[config.mk]
export PLATFORM = asap7
export DESIGN_NAME = mips_mem_loader_flat
export DESIGN_NICKNAME = d
export VERILOG_FILES = /design/src/rtl/mips_mem_loader_pkg.sv /design/src/rtl/mips_mem_loader_if.sv /design/src/rtl/mips_mem_loader_word_byte_serializer.sv /design/src/rtl/mips_mem_loader.sv /design/src/flat_wrapper.sv
export SDC_FILE = /design/constraint.sdc
export NUM_CORES = 1
export LEC_CHECK = 0
export ABC_AREA = 1
export BUFFER_PORTS_ARGS = -buffer_cell BUFx2_ASAP7_75t_R
export CORE_MARGIN = 3
export CORE_UTILIZATION = 35
export CORNER = TC
export DETAILED_ROUTE_END_ITERATION = 7
export SETUP_SLACK_MARGIN = 5.0
export SKIP_LAST_GASP = 1
export SYNTH_ARGS = -nofsm -noshare
export SYNTH_HDL_FRONTEND = slang
export SYNTH_SLANG_ARGS = --single-unit
[constraint.sdc]
# times in ps, capacitances in fF
create_clock -name clk -period 290 [get_ports clk]
set_input_delay 29 -clock clk [delete_from_list [all_inputs] [get_ports clk]]
set_output_delay 29 -clock clk [all_outputs]
set_load 2 [all_outputs]
[src/rtl/mips_mem_loader_pkg.sv]
// Shared types and helpers for the MIPS boot loader.
//   loader_state_t : top-level loader FSM states
//   byte_lane()    : picks byte k of a word in the configured endianness
package mips_loader_pkg;

   localparam int unsigned MAX_WORD_W = 64;

   typedef enum logic [2:0] {
      LOAD,
      WRITE,
      RUN,
      DRAIN,
      DONE
   } loader_state_t;

   // Byte k of a (zero-extended) word; k = 0 is the byte for the lowest address.
   function automatic logic [7:0] byte_lane(input logic [MAX_WORD_W-1:0] word,
                                            input int unsigned           k,
                                            input logic                  big_endian,
                                            input int unsigned           bytes);
      int unsigned lane;
      lane = big_endian ? (bytes - 1 - k) : k;
      return 8'(word >> (lane * 8));
   endfunction

endpackage

[src/rtl/mips_mem_loader_if.sv]
// Stream, memory write port and core-control signals of the boot loader.
//   master : loader side (drives s_ready, memory write port, cpu_run, last_pc, done, err)
//   slave  : host/memory/core side (drives s_valid, s_data, s_last, pc)
interface mips_mem_loader_if #(
   parameter int unsigned WORD_W   = 32,
   parameter int unsigned ADDR_W   = 10,
   parameter int unsigned NUM_MEMS = 2
);
   logic                s_valid;
   logic                s_ready;
   logic [WORD_W-1:0]   s_data;
   logic                s_last;
   logic [NUM_MEMS-1:0] mem_we;
   logic [ADDR_W-1:0]   mem_addr;
   logic [7:0]          mem_wdata;
   logic                cpu_run;
   logic [ADDR_W-1:0]   pc;
   logic [ADDR_W-1:0]   last_pc;
   logic                done;
   logic                err;

   modport master (
      input  s_valid, s_data, s_last, pc,
      output s_ready, mem_we, mem_addr, mem_wdata, cpu_run, last_pc, done, err
   );

   modport slave (
      output s_valid, s_data, s_last, pc,
      input  s_ready, mem_we, mem_addr, mem_wdata, cpu_run, last_pc, done, err
   );
endinterface

[src/rtl/mips_mem_loader_word_byte_serializer.sv]
// Latches one stream word and presents its bytes, lane-ordered, one per cycle.
//   clk, rst     : clock, async active-high reset
//   load         : capture word; byte 0 is on byte_out the next cycle
//   word         : word to serialise
//   busy         : a byte of the latched word is on byte_out
//   byte_out     : registered byte for the current cycle
//   last_byte_c  : byte_out holds the final byte of the word
module word_byte_serializer
   import mips_loader_pkg::*;
#(
   parameter int unsigned WORD_W     = 32,
   parameter int unsigned BIG_ENDIAN = 0
) (
   input  logic              clk,
   input  logic              rst,
   input  logic              load,
   input  logic [WORD_W-1:0] word,
   output logic              busy,
   output logic [7:0]        byte_out,
   output logic              last_byte_c
);
   localparam int unsigned BYTES = WORD_W / 8;
   localparam int unsigned IW    = (BYTES > 1) ? $clog2(BYTES) : 1;
   localparam logic        BE    = (BIG_ENDIAN != 0);

   logic [WORD_W-1:0] hold;
   logic [IW-1:0]     idx;

   assign last_byte_c = busy && (idx == IW'(BYTES - 1));

   // idx tracks which byte is currently on byte_out
   always_ff @(posedge clk or posedge rst) begin
      if (rst) begin
         hold     <= '0;
         idx      <= '0;
         busy     <= 1'b0;
         byte_out <= '0;
      end else if (load) begin
         hold     <= word;
         idx      <= '0;
         busy     <= 1'b1;
         byte_out <= byte_lane(MAX_WORD_W'(word), 0, BE, BYTES);
      end else if (busy) begin
         if (last_byte_c) begin
            busy <= 1'b0;
         end else begin
            idx      <= idx + IW'(1);
            byte_out <= byte_lane(MAX_WORD_W'(hold), 32'(idx) + 32'd1, BE, BYTES);
         end
      end
   end

endmodule

[src/rtl/mips_mem_loader.sv]
// Boot loader: streams words byte-serially into NUM_MEMS memories, then releases
// the core and raises done DRAIN_CYC+1 edges after pc reaches the last loaded word.
//   clk, rst : clock, async active-high reset
//   bus      : stream in (s_valid/s_ready/s_data/s_last), memory write port
//              (mem_we/mem_addr/mem_wdata), core control (cpu_run, pc, last_pc),
//              status (done, err)
module mips_mem_loader
   import mips_loader_pkg::*;
#(
   parameter int unsigned WORD_W     = 32,
   parameter int unsigned ADDR_W     = 10,
   parameter int unsigned NUM_MEMS   = 2,
   parameter int unsigned BIG_ENDIAN = 0,
   parameter int unsigned DRAIN_CYC  = 2
) (
   input  logic              clk,
   input  logic              rst,
   mips_mem_loader_if.master bus
);
   localparam int unsigned BYTES      = WORD_W / 8;
   localparam int unsigned BW         = ADDR_W + 1;  // base may sit one past the top
   localparam int unsigned OW         = ADDR_W + 2;
   localparam int unsigned SW         = (NUM_MEMS > 1) ? $clog2(NUM_MEMS) : 1;
   localparam int unsigned DW         = (DRAIN_CYC > 1) ? $clog2(DRAIN_CYC) : 1;
   localparam int unsigned DRAIN_LAST = (DRAIN_CYC > 0) ? DRAIN_CYC - 1 : 0;
   localparam logic [SW-1:0] LAST_SEL = SW'(NUM_MEMS - 1);
   localparam logic [OW-1:0] ADDR_TOP = OW'((1 << ADDR_W) - 1);

   loader_state_t state, state_d;
   logic [SW-1:0] sel;
   logic [BW-1:0] base;
   logic          lat_last;
   logic          lat_ovf;
   logic [DW-1:0] drain_cnt;
   logic          accept_c;
   logic          ovf_c;
   logic          ser_busy;
   logic          ser_last_c;
   logic [7:0]    ser_byte;
   logic          s_ready_d;
   logic          cpu_run_d;
   logic          done_d;

   assign accept_c = (state == LOAD) && bus.s_valid && !ser_busy;
   assign ovf_c    = (OW'(base) + OW'(BYTES - 1)) > ADDR_TOP;

   word_byte_serializer #(
      .WORD_W     (WORD_W),
      .BIG_ENDIAN (BIG_ENDIAN)
   ) u_ser (
      .clk         (clk),
      .rst         (rst),
      .load        (accept_c),
      .word        (bus.s_data),
      .busy        (ser_busy),
      .byte_out    (ser_byte),
      .last_byte_c (ser_last_c)
   );

   assign bus.mem_wdata = ser_byte;

   // State register
   always_ff @(posedge clk or posedge rst) begin
      if (rst) state <= LOAD;
      else     state <= state_d;
   end

   // Next-state logic
   always_comb begin
      state_d = state;
      case (state)
         LOAD:  if (accept_c) state_d = WRITE;
         WRITE: if (ser_last_c) state_d = (lat_last && (sel == LAST_SEL)) ? RUN : LOAD;
         RUN:   if (bus.pc == bus.last_pc) state_d = (DRAIN_CYC == 0) ? DONE : DRAIN;
         DRAIN: if (drain_cnt == DW'(DRAIN_LAST)) state_d = DONE;
         DONE:  state_d = DONE;
         default: state_d = LOAD;
      endcase
   end

   // Status outputs follow the next state so their registers line up with it
   always_comb begin
      s_ready_d = 1'b0;
      cpu_run_d = 1'b0;
      done_d    = 1'b0;
      case (state_d)
         LOAD:    s_ready_d = 1'b1;
         RUN,
         DRAIN:   cpu_run_d = 1'b1;
         DONE: begin
            cpu_run_d = 1'b1;
            done_d    = 1'b1;
         end
         default: ;
      endcase
   end

   // Registered outputs, segment/address counters and drain counter
   always_ff @(posedge clk or posedge rst) begin
      if (rst) begin
         sel          <= '0;
         base         <= '0;
         lat_last     <= 1'b0;
         lat_ovf      <= 1'b0;
         drain_cnt    <= '0;
         bus.s_ready  <= 1'b1;
         bus.mem_we   <= '0;
         bus.mem_addr <= '0;
         bus.cpu_run  <= 1'b0;
         bus.last_pc  <= '0;
         bus.done     <= 1'b0;
         bus.err      <= 1'b0;
      end else begin
         bus.s_ready <= s_ready_d;
         bus.cpu_run <= cpu_run_d;
         bus.done    <= done_d;
         drain_cnt   <= (state == DRAIN) ? drain_cnt + DW'(1) : '0;

         if (accept_c) begin
            lat_last     <= bus.s_last;
            lat_ovf      <= ovf_c;
            bus.mem_addr <= base[ADDR_W-1:0];
            if (ovf_c) begin
               // word is swallowed: no strobes, base holds, segment carries on
               bus.mem_we <= '0;
               bus.err    <= 1'b1;
            end else begin
               bus.mem_we <= NUM_MEMS'(1) << sel;
               if (sel == '0) bus.last_pc <= base[ADDR_W-1:0];
            end
         end else if (ser_last_c) begin
            bus.mem_we <= '0;
            if (lat_last) begin
               if (sel != LAST_SEL) begin
                  sel  <= sel + SW'(1);
                  base <= '0;
               end
            end else if (!lat_ovf) begin
               base <= base + BW'(BYTES);
            end
         end else if (ser_busy) begin
            bus.mem_addr <= bus.mem_addr + ADDR_W'(1);
         end
      end
   end

endmodule

[src/flat_wrapper.sv]
// flat-port wrapper written by rule: the top's interface ports become plain ports
module mips_mem_loader_flat import mips_loader_pkg::*;
#(
   parameter int unsigned WORD_W     = 32,
   parameter int unsigned ADDR_W     = 10,
   parameter int unsigned NUM_MEMS   = 2,
   parameter int unsigned BIG_ENDIAN = 0,
   parameter int unsigned DRAIN_CYC  = 2
)
  (clk, rst, bus_s_valid, bus_s_data, bus_s_last, bus_pc, bus_s_ready, bus_mem_we, bus_mem_addr, bus_mem_wdata, bus_cpu_run, bus_last_pc, bus_done, bus_err);
  mips_mem_loader_if #(.WORD_W(WORD_W), .ADDR_W(ADDR_W), .NUM_MEMS(NUM_MEMS)) bus_i ();
  input  logic clk;
  input  logic rst;
  input wire logic [$bits(bus_i.s_valid)-1:0] bus_s_valid;
  input wire logic [$bits(bus_i.s_data)-1:0] bus_s_data;
  input wire logic [$bits(bus_i.s_last)-1:0] bus_s_last;
  input wire logic [$bits(bus_i.pc)-1:0] bus_pc;
  output wire logic [$bits(bus_i.s_ready)-1:0] bus_s_ready;
  output wire logic [$bits(bus_i.mem_we)-1:0] bus_mem_we;
  output wire logic [$bits(bus_i.mem_addr)-1:0] bus_mem_addr;
  output wire logic [$bits(bus_i.mem_wdata)-1:0] bus_mem_wdata;
  output wire logic [$bits(bus_i.cpu_run)-1:0] bus_cpu_run;
  output wire logic [$bits(bus_i.last_pc)-1:0] bus_last_pc;
  output wire logic [$bits(bus_i.done)-1:0] bus_done;
  output wire logic [$bits(bus_i.err)-1:0] bus_err;
  assign bus_i.s_valid = bus_s_valid;
  assign bus_i.s_data = bus_s_data;
  assign bus_i.s_last = bus_s_last;
  assign bus_i.pc = bus_pc;
  assign bus_s_ready = bus_i.s_ready;
  assign bus_mem_we = bus_i.mem_we;
  assign bus_mem_addr = bus_i.mem_addr;
  assign bus_mem_wdata = bus_i.mem_wdata;
  assign bus_cpu_run = bus_i.cpu_run;
  assign bus_last_pc = bus_i.last_pc;
  assign bus_done = bus_i.done;
  assign bus_err = bus_i.err;
  mips_mem_loader #(.WORD_W(WORD_W), .ADDR_W(ADDR_W), .NUM_MEMS(NUM_MEMS), .BIG_ENDIAN(BIG_ENDIAN), .DRAIN_CYC(DRAIN_CYC)) u_core (.clk(clk), .rst(rst), .bus(bus_i));
endmodule
==> metrics.csv, run 1 <==
metric,value,unit
antenna_cells,0,
crit_type,register to register,
ant_nets,0,
path_buf_inv,2,
drt-total-wl,1.33,mm
period_minus_slack,298,ps
grt_max_degree,66,
final_area,75.2,um2
p_clk_share,13.0,%
status,finished with violations,
drc,0,
core_area,158,um2
area_delta_synth_final,31.0,%
finalHoldViolCount,0,
worst_pin_slew,101,ps
netSwitchingPower,0.617,mW
timing.rr.start,u_core.state[0]$_DFF_PP0_,
clock_sinks,74,
drive_gt1_share,32.6,%
initial_utilization,36.3,%
period_share,103,%
reg2reg_slack,-8,ps
arrival,345,ps
htree_levels,3,
dpl.hpwl,1.04,mm
grt_use_total,4.70,%
endpoint_kind,register,
violations,setup timing,
drt-vias-per-instance,5.93,
synth_ff_type,DFFASRHQNx1,
maxCapViolCount,0,
clkLatencyLatePin,65,ps
grt_pass1_vias,4105,
cp_slowest_stage_delay,71,ps
setup_violations,6,
dr.first_iter.drc_count,122,
async_reset_ff_share,100,%
hp-class,primary input to register,
crit_start,u_core.state[0]$_DFF_PP0_,
rsz0062_at_grt,false,
p_comb_share,50.1,%
relSlewSlack,68.3,%
grt_pass1_wl,2.08,mm
globalplace.congestion,0.566,
syn_area_per_cell,0.143,um2
fillCellCount,822,
io_buffers,77,
final-seq-area,28.1,um2
cp_slowest_cell,DFFASRHQNx1,
placed_area,68.9,um2
root_buffer,BUFx4,
synth_top_area_share,48.9,%
power_frac_seq,36.9,%
p_int,0.901,mW
yosysSeqAreaShare,48.9,%
die_w,18.8,um
vias,4257,
die_area,354,um2
cts_buffers,9,
crit_required,337,ps
min-delay-start,bus_pc[2],
hold-worst-slack,9.84,ps
clk_pin_slew_worst_paths,24,ps
ys_types,32,
cts_tree,done,
worst_slack,-7.87,ps
synth_cells,402,
p_leak,50.6,nW
ys.warnings.count,1,
fmax,3.36,GHz
ys_ff_latch,74,
ioPinCount,80,
rows,46,
crit_fanout,65,
slew_violations,0,
grt_overflow,0,
p_sw_share,40.6,%
power_density,20200,nW/um2
multi_input_area,24.9,um2
synth_largest_area_cell,DFFASRHQNx1,
synth_commonest_cells,"74 x DFFASRHQNx1, 61 x AO21x1, 59 x INVx1",
postCtsSetupRepairBufs,0,
fin_nets,667,
synthMostInstantiatedCell,DFFASRHQNx1,
critPathTopFamily,simple AND/OR/NAND/NOR gates,
fin_skew,4.23,ps
die_height,18.8,um
crit_chain,AND2x2 -> AND3x4 -> BUFx24 -> INVx2 -> AND3x1,
drtPass1Iterations,3,
ir_drop,3910,uV
syn_area,57.4,um2
critPathLaunchType,register,
wl_per_cell,1.86,um
synthTopCellsByArea,"DFFASRHQNx1 49%, AO21x1 9.3%, NOR2x1 7.6%, INVx1 4.5%, NAND2x1 3.5%",
cts_buffer_depth,2,
## layer usage
| metal | routed length (um) | global-route usage, % |
|---|---|---|
| M2 | 483 | 9.45 |
| M3 | 613 | 8.95 |
| M4 | 149 | 2.25 |
| M5 | 88 | 2.42 |
| M6 | 0 | 0 |
| M7 | 0 | 0 |
## power groups by stage
stage / registers [mW] / clock network, mW / logic, mW
floorplan: 0.556 / 0 / 0.600
global placement: 0.569 / 0 / 0.745
detailed placement: 0.569 / 0 / 0.753
CTS: 0.562 / 0.201 / 0.768
global route: 0.570 / 0.211 / 0.806
finish: 0.561 / 0.197 / 0.760
## sequential cells by signal, indices dropped and copies added, names as in the netlist
signal and cells:
u_core.u_ser.busy 1, u_core.bus.mem_we 2, u_core.bus.cpu_run 1, u_core.bus.done 1, u_core.u_ser.byte_out 8, u_core.lat_last 1, u_core.bus.err 1, u_core.lat_ovf 1
u_core.u_ser.idx 2, u_core.bus.last_pc 8, u_core.u_ser.hold 24, u_core.base 9, u_core.state 2, u_core.bus.mem_addr 10, u_core.drain_cnt 1, u_core.bus.s_ready 1
u_core.sel 1
## through the flow
step           setup TNS (ps)  utilization, %  power (mW)  instances  setup slack, ps
2_1_floorplan               0               -        1.16        476             33.6
3_3_place_gp                0            43.6        1.31        639             24.0
3_5_place_dp                0            43.6        1.32        639             19.0
4_1_cts                     0            47.4        1.53        716             17.3
5_1_grt                     0            47.5        1.59        718             8.86
6_report                -25.6            47.5        1.52        718            -7.87
## timing repair
action	CTS	global route
resized for setup	0	1
hold buffers	61	2
setup endpoints to repair	0	6
endpoints found under the hold margin	51	2
## layout make-up
class,instances,share of cell area (%)
flip-flops and latches,74,37.3
clock inverters,5,0.601
inverters,61,3.63
clock buffers,11,1.59
repair buffers,154,15.8
tie cells,76,4.42
multi-input cells,245,33.1
well taps,92,3.57
## layout by cell type (no fill, tap or decap), drive strengths merged, types with 4 or more instances in the layout
| cell type | netlist | final |
|---|---|---|
| BUF | 20 | 165 |
| DFFASRHQN | 74 | 74 |
| TIEHI | 1 | 74 |
| INV | 61 | 66 |
| AO21 | 63 | 63 |
| NOR2 | 51 | 51 |
| NAND2 | 24 | 24 |
| OAI21 | 17 | 17 |
| AOI21 | 15 | 15 |
| AND3 | 13 | 13 |
| OR3 | 12 | 12 |
| AOI22 | 10 | 10 |
| XOR2 | 9 | 9 |
| AND2 | 9 | 9 |
| OA21 | 5 | 5 |
| NAND3 | 4 | 4 |
| AO22 | 4 | 4 |
## path summary, 6_finish.rpt
| check | cells past startpoint | to |
|---|---|---|
| worst max-delay path | 5 | u_core.bus.mem_addr[1]$_DFFE_PP0P_ |
| worst min-delay path | 4 | u_core.state[0]$_DFF_PP0_ |
| worst max register to register | 5 | u_core.bus.mem_addr[1]$_DFFE_PP0P_ |
| worst min register to register | 1 | u_core.u_ser.byte_out[4]$_DFFE_PP0P_ |
| max in group asynchronous | 5 | u_core.state[0]$_DFF_PP0_ |
| min in group asynchronous | 4 | u_core.bus.mem_addr[9]$_DFFE_PP0P_ |
## worst reg2reg max path, delay by kind of cell, from the launching register on
kind | cells | stage delay, ps
buffers and inverters | 2 | 111
and+or+nand+nor | 3 | 99
DFF | 1 | 71
## cells by family after synthesis
family,after synthesis,share of synthesized area [%]
and+or+nand+nor,116,18.8
xor gates and xnor gates,11,3.07
buffers and inverters,81,7.67
other,2,0.152
AOI/OAI and AO/OA,118,21.5
DFF,74,48.9
Power figures use the tool's default switching activity.
==> inputs of run 2 (changes only) <==
Settings changed: CELL_PAD_IN_SITES_DETAIL_PLACEMENT set to 0, CELL_PAD_IN_SITES_GLOBAL_PLACEMENT set to 2, CORE_UTILIZATION 35 to 34, PLACE_DENSITY_LB_ADDON set to 0.1.
==> run 2 against run 1 <==
Clock skew is 0.064 ps lower; register-to-register slack better by 25 ps; via count is 0.49% lower; routed wire length is 2.5% higher; sequential share of layout area is 0.34 points higher; the run now ends clean; global-route usage hardly changed; non-clock buffer count is 4 lower; largest cell class unchanged.
==> metrics.csv, run 2 (synthesized netlist as in run 1, its figures left out) <==
metric,value,unit
ioPinCount,80,
grt_use_total,4.65,%
cp_slowest_stage_delay,71,ps
mostFrequentLayoutCell,BUFx2,
p_clk_share,11.8,%
core_area,164,um2
p_leak,49.6,nW
period_minus_slack,273,ps
crit_fanout,32,
die_w,19.0,um
final_area,74.5,um2
hp-class,primary input to register,
p_comb_share,50.8,%
io_buffers,77,
path_buf_inv,2,
worst_slack,17.3,ps
m2Wirelength,563,um
drt-vias-per-instance,5.94,
fin_cells,713,
cts_buffers,9,
maxCapViolCount,0,
p_int,0.898,mW
cts_resized,0,
endpoint_kind,register,
total_power,1.50,mW
wl_m4,126,um
grt_pass1_wl,2.13,mm
root_buffer,BUFx4,
power_density,20100,nW/um2
arrival,318,ps
top_regs,"u_core.u_ser.hold: 24 flops, u_core.bus.mem_addr: 10 flops, u_core.base: 9 flops",
hold-worst-slack,3.89,ps
grt_pass1_vias,4027,
largest_register,u_core.u_ser.hold,
die_area,361,um2
ir_drop,4490,uV
die_height,19.0,um
area_delta_synth_final,29.8,%
crit_chain,AND2x2 -> AND3x4 -> BUFx6f -> INVx1 -> AND3x1,
htree_levels,3,
clkLatencyLatePin,64,ps
dr.first_iter.drc_count,67,
vias,4236,
crit_required,335,ps
fmax,3.67,GHz
setup_violations,0,
drc,0,
clock_sinks,74,
rows,47,
slew_violations,0,
fin_skew,4.16,ps
dpl.hpwl,1.07,mm
antenna_cells,0,
ant_nets,0,
final_util,45.3,%
largest_register_ffs,24,
netSwitchingPower,0.600,mW
cts_buffer_depth,2,
status,completed,
final_cell_mix,"135 x BUFx2, 74 x DFFASRHQNx1, 74 x TIEHIx1",
relSlewSlack,50.4,%
globalplace.congestion,0.527,
period_share,94.0,%
critPathLaunchType,register,
power_frac_seq,37.3,%
critPathTopFamily,simple AND/OR/NAND/NOR gates,
fin_tns_setup,0,ps
cp_slowest_cell,DFFASRHQNx1,
cts_tree,done,
grt_overflow,0,
grt_max_degree,36,
drt-total-wl,1.37,mm
rsz0062_at_grt,false,
finalHoldViolCount,0,
clk_pin_slew_worst_paths,23,ps
fin_nets,663,
placed_area,69.2,um2
drtPass1Iterations,2,
p_sw_share,40.0,%
worst_pin_slew,159,ps
wl_m3,566,um
drive_gt1_share,31.7,%
crit_type,register to register,
post-place-cells,645,
initial_utilization,34.9,%
dp_slack,20.3,ps
wl_per_cell,1.92,um
run 2: worst register-to-register path, stage by stage, from the launching register on:
cell,delay [ps]
DFFASRHQNx1,71
AND2x2,33
AND3x4,35
BUFx6f,42
INVx1,40
AND3x1,34
run 2: area by class of cell:
cell class | count | area [um2]
fill | 900 | 89.9
inverter | 61 | 2.71
clock buffer | 13 | 1.34
tap | 94 | 2.74
tie | 76 | 3.32
multi-input combinational | 245 | 24.9
timing repair buffer | 150 | 11.5
sequential | 74 | 28.1
run 2: layer usage:
layer / part of all wire [%] / GRT usage (%)
M2: 41 / 10.4
M3: 41 / 7.75
M4: 9.2 / 2.23
M5: 8.0 / 2.77
M6: 0 / 0
M7: 0 / 0
run 2: power by group through the flow:
stage | Sequential, mW | Clock (mW) | Combinational [mW]
after floorplan | 0.556 | 0 | 0.600
after global placement | 0.567 | 0 | 0.753
after detailed placement | 0.567 | 0 | 0.758
after CTS | 0.560 | 0.181 | 0.772
after global routing | 0.568 | 0.191 | 0.812
final | 0.559 | 0.177 | 0.762
run 2: final timing paths:
path | cells after the start | slack (ps) | to | from
setup reg to reg | 5 | 17 | u_core.bus.mem_addr[1]$_DFFE_PP0P_ | u_core.state[0]$_DFF_PP0_
min in group asynchronous | 3 | 11 | u_core.bus.last_pc[2]$_DFFE_PP0P_ | rst
setup / recovery | 5 | 17 | u_core.bus.mem_addr[1]$_DFFE_PP0P_ | u_core.state[0]$_DFF_PP0_
hold / removal | 4 | 4 | u_core.u_ser.byte_out[3]$_DFFE_PP0P_ | bus_s_data[3]
max in group asynchronous | 4 | 183 | u_core.base[4]$_DFFE_PP0P_ | rst
hold reg to reg | 1 | 59 | u_core.u_ser.byte_out[3]$_DFFE_PP0P_ | u_core.u_ser.byte_out[3]$_DFFE_PP0P_
run 2: repair_timing:
action | 4_1_cts | 5_1_grt
hold endpoints to repair | 37 | 5
setup buffers | 0 | 0
setup endpoints to repair | 0 | 0
hold buffers | 50 | 5
==> inputs of run 3 (changes only) <==
Settings changed: GPL_TIMING_DRIVEN set to 0, SLEW_MARGIN set to 20.
==> run 3 against run 2 <==
Die area did not move; first-iteration DRC count is 33% lower; clock skew shrank 0.19 ps; via count increased by 2.6%; register-to-register slack improved by 2 ps; final cell count is 2.4% higher; total power up 2.6%; highest routed layer unchanged.
==> metrics.csv, run 3 (synthesized netlist as in run 1, its figures left out) <==
metric,value,unit
status,completed,
worst_pin_slew,75.8,ps
htree_levels,3,
final_util,46.4,%
ioPinCount,80,
final-seq-area,28.1,um2
antenna_cells,0,
fin_tns_setup,0,ps
m2Wirelength,587,um
drive_gt1_share,33.6,%
io_buffers,77,
fillCellCount,905,
finalHoldViolCount,0,
critPathLaunchType,register,
crit_start,u_core.u_ser.busy$_DFF_PP0_,
dr.first_iter.drc_count,45,
maxCapViolCount,0,
grt_use_total,4.83,%
grt_max_degree,32,
reg2reg_slack,20,ps
clock_sinks,74,
ir_drop,4190,uV
wl_m3,604,um
cts_buffer_depth,2,
setup_violations,0,
clkLatencyLatePin,65,ps
grt_overflow,0,
rsz0062_at_grt,false,
period_minus_slack,270,ps
area_delta_synth_final,32.9,%
drt-total-wl,1.43,mm
largest_register,u_core.u_ser.hold,
mostFrequentLayoutCell,BUFx2,
crit_chain,AND2x4 -> AND3x4 -> BUFx3 -> BUFx2 -> OR3x1 -> AOI21x1,
critPathCapture,u_core.u_ser.byte_out[0]$_DFFE_PP0P_,
ant_nets,0,
crit_type,register to register,
endpoint_kind,register,
timing.rr.start,u_core.u_ser.busy$_DFF_PP0_,
final_cell_mix,"152 x BUFx2, 74 x DFFASRHQNx1, 74 x TIEHIx1",
fin_skew,3.98,ps
cts_buffers,9,
rows,47,
r2r_end,u_core.u_ser.byte_out[0]$_DFFE_PP0P_,
hold-worst-slack,8.35,ps
initial_utilization,34.9,%
period_share,93.2,%
wl_m4,124,um
crit_fanout,10,
power_density,20100,nW/um2
core_area,164,um2
fin_nets,677,
hp-class,primary input to asynchronous set/reset pin,
dr.max_layer_used,M5,
globalplace.congestion,0.522,
reg2regPathDepth,6,
multi_input_area,24.9,um2
dp_slack,12.5,ps
root_buffer,BUFx4,
crit_required,337,ps
slew_violations,0,
total_power,1.54,mW
clk_pin_slew_worst_paths,23,ps
die_area,361,um2
largest_register_ffs,24,
cts_tree,done,
arrival,317,ps
fmax,3.70,GHz
p_leak,51.9,nW
die_height,19.0,um
worst_slack,19.6,ps
grt_pass1_vias,4202,
drt-vias-per-instance,5.95,
grt_pass1_wl,2.19,mm
relSlewSlack,76.3,%
worst-path-stages,6,
cp_slowest_cell,DFFASRHQNx1,
cp_slowest_stage_delay,78,ps
die_w,19.0,um
drtPass1Iterations,4,
path_buf_inv,2,
top_regs,"u_core.u_ser.hold: 24 flops, u_core.bus.mem_addr: 10 flops, u_core.base: 9 flops",
dpl.hpwl,1.12,mm
wl_per_cell,1.96,um
critPathTopFamily,simple AND/OR/NAND/NOR gates,
drc,0,
vias,4346,
[run 3: cell types whose count changed in the layout (fill, tap and decap cells not counted)]
cell,delta
BUFx10,+1
BUFx16f,+2
BUFx2,+17
BUFx3,-4
BUFx6f,-3
BUFx8,+1
INVx2,-1
INVx3,+3
INVx4,+1
NOR2x1,-1
NOR2x2,+1
[run 3: repair_timing]
action	in CTS	in global routing
hold buffers	63	0
hold endpoints to repair	51	0
setup endpoints to repair	0	4
resized for setup	0	1
setup buffers	0	2
[run 3: worst reg2reg max path, stage delays in order, from the launching register on]
cell,delay [ps]
DFFASRHQNx1,78
AND2x4,34
AND3x4,28
BUFx3,27
BUFx2,37
OR3x1,37
AOI21x1,12
[run 3: power breakdown]
part | total (mW) | switching, mW | internal [mW]
registers | 0.562 | 0.106 | 0.456
logic | 0.762 | 0.404 | 0.358
clock network | 0.213 | 0.109 | 0.104
total | 1.54 | 0.619 | 0.918
[run 3: per-layer routing]
metal	vias up	GRT usage [%]
M7	-	0
M6	0	0
M5	0	2.98
M4	59	2.22
M3	181	8.30
M2	2424	10.4
M1	1682	-
[run 3: through the flow]
| step | area [um2] | instances |
|---|---|---|
| after detailed placement | 69.7 | 649 |
| after global placement | 69.0 | 647 |
| final | 76.3 | 730 |
| after floorplan | 60.7 | 476 |
| after global routing | 76.3 | 730 |
| after CTS | 76.1 | 728 |
[run 3: worst min path at each step]
stage                   startpoint                           endpoint  slack (ps)  cells past startpoint
finish                         rst          u_core.bus.done$_DFF_PP0_           8                      4
global route             bus_pc[2]          u_core.state[0]$_DFF_PP0_           6                      4
CTS                      bus_pc[2]          u_core.state[0]$_DFF_PP0_           6                      4
detailed placement             rst          u_core.bus.done$_DFF_PP0_          48                      2
global placement    bus_s_data[17]  u_core.u_ser.hold[17]$_DFFE_PP0P_          54                      2
floorplan           bus_s_data[10]  u_core.u_ser.hold[10]$_DFFE_PP0P_          37                      1
[run 3: area by class of cell]
cell class	count	share of cell area, %
buffer	20	2.24
clock inverter	3	0.306
sequential	74	36.8
tie	76	4.36
inverter	61	3.57
clock buffer	13	2.06
multi-input combinational	245	32.7
tap	94	3.59
timing repair buffer	144	14.4
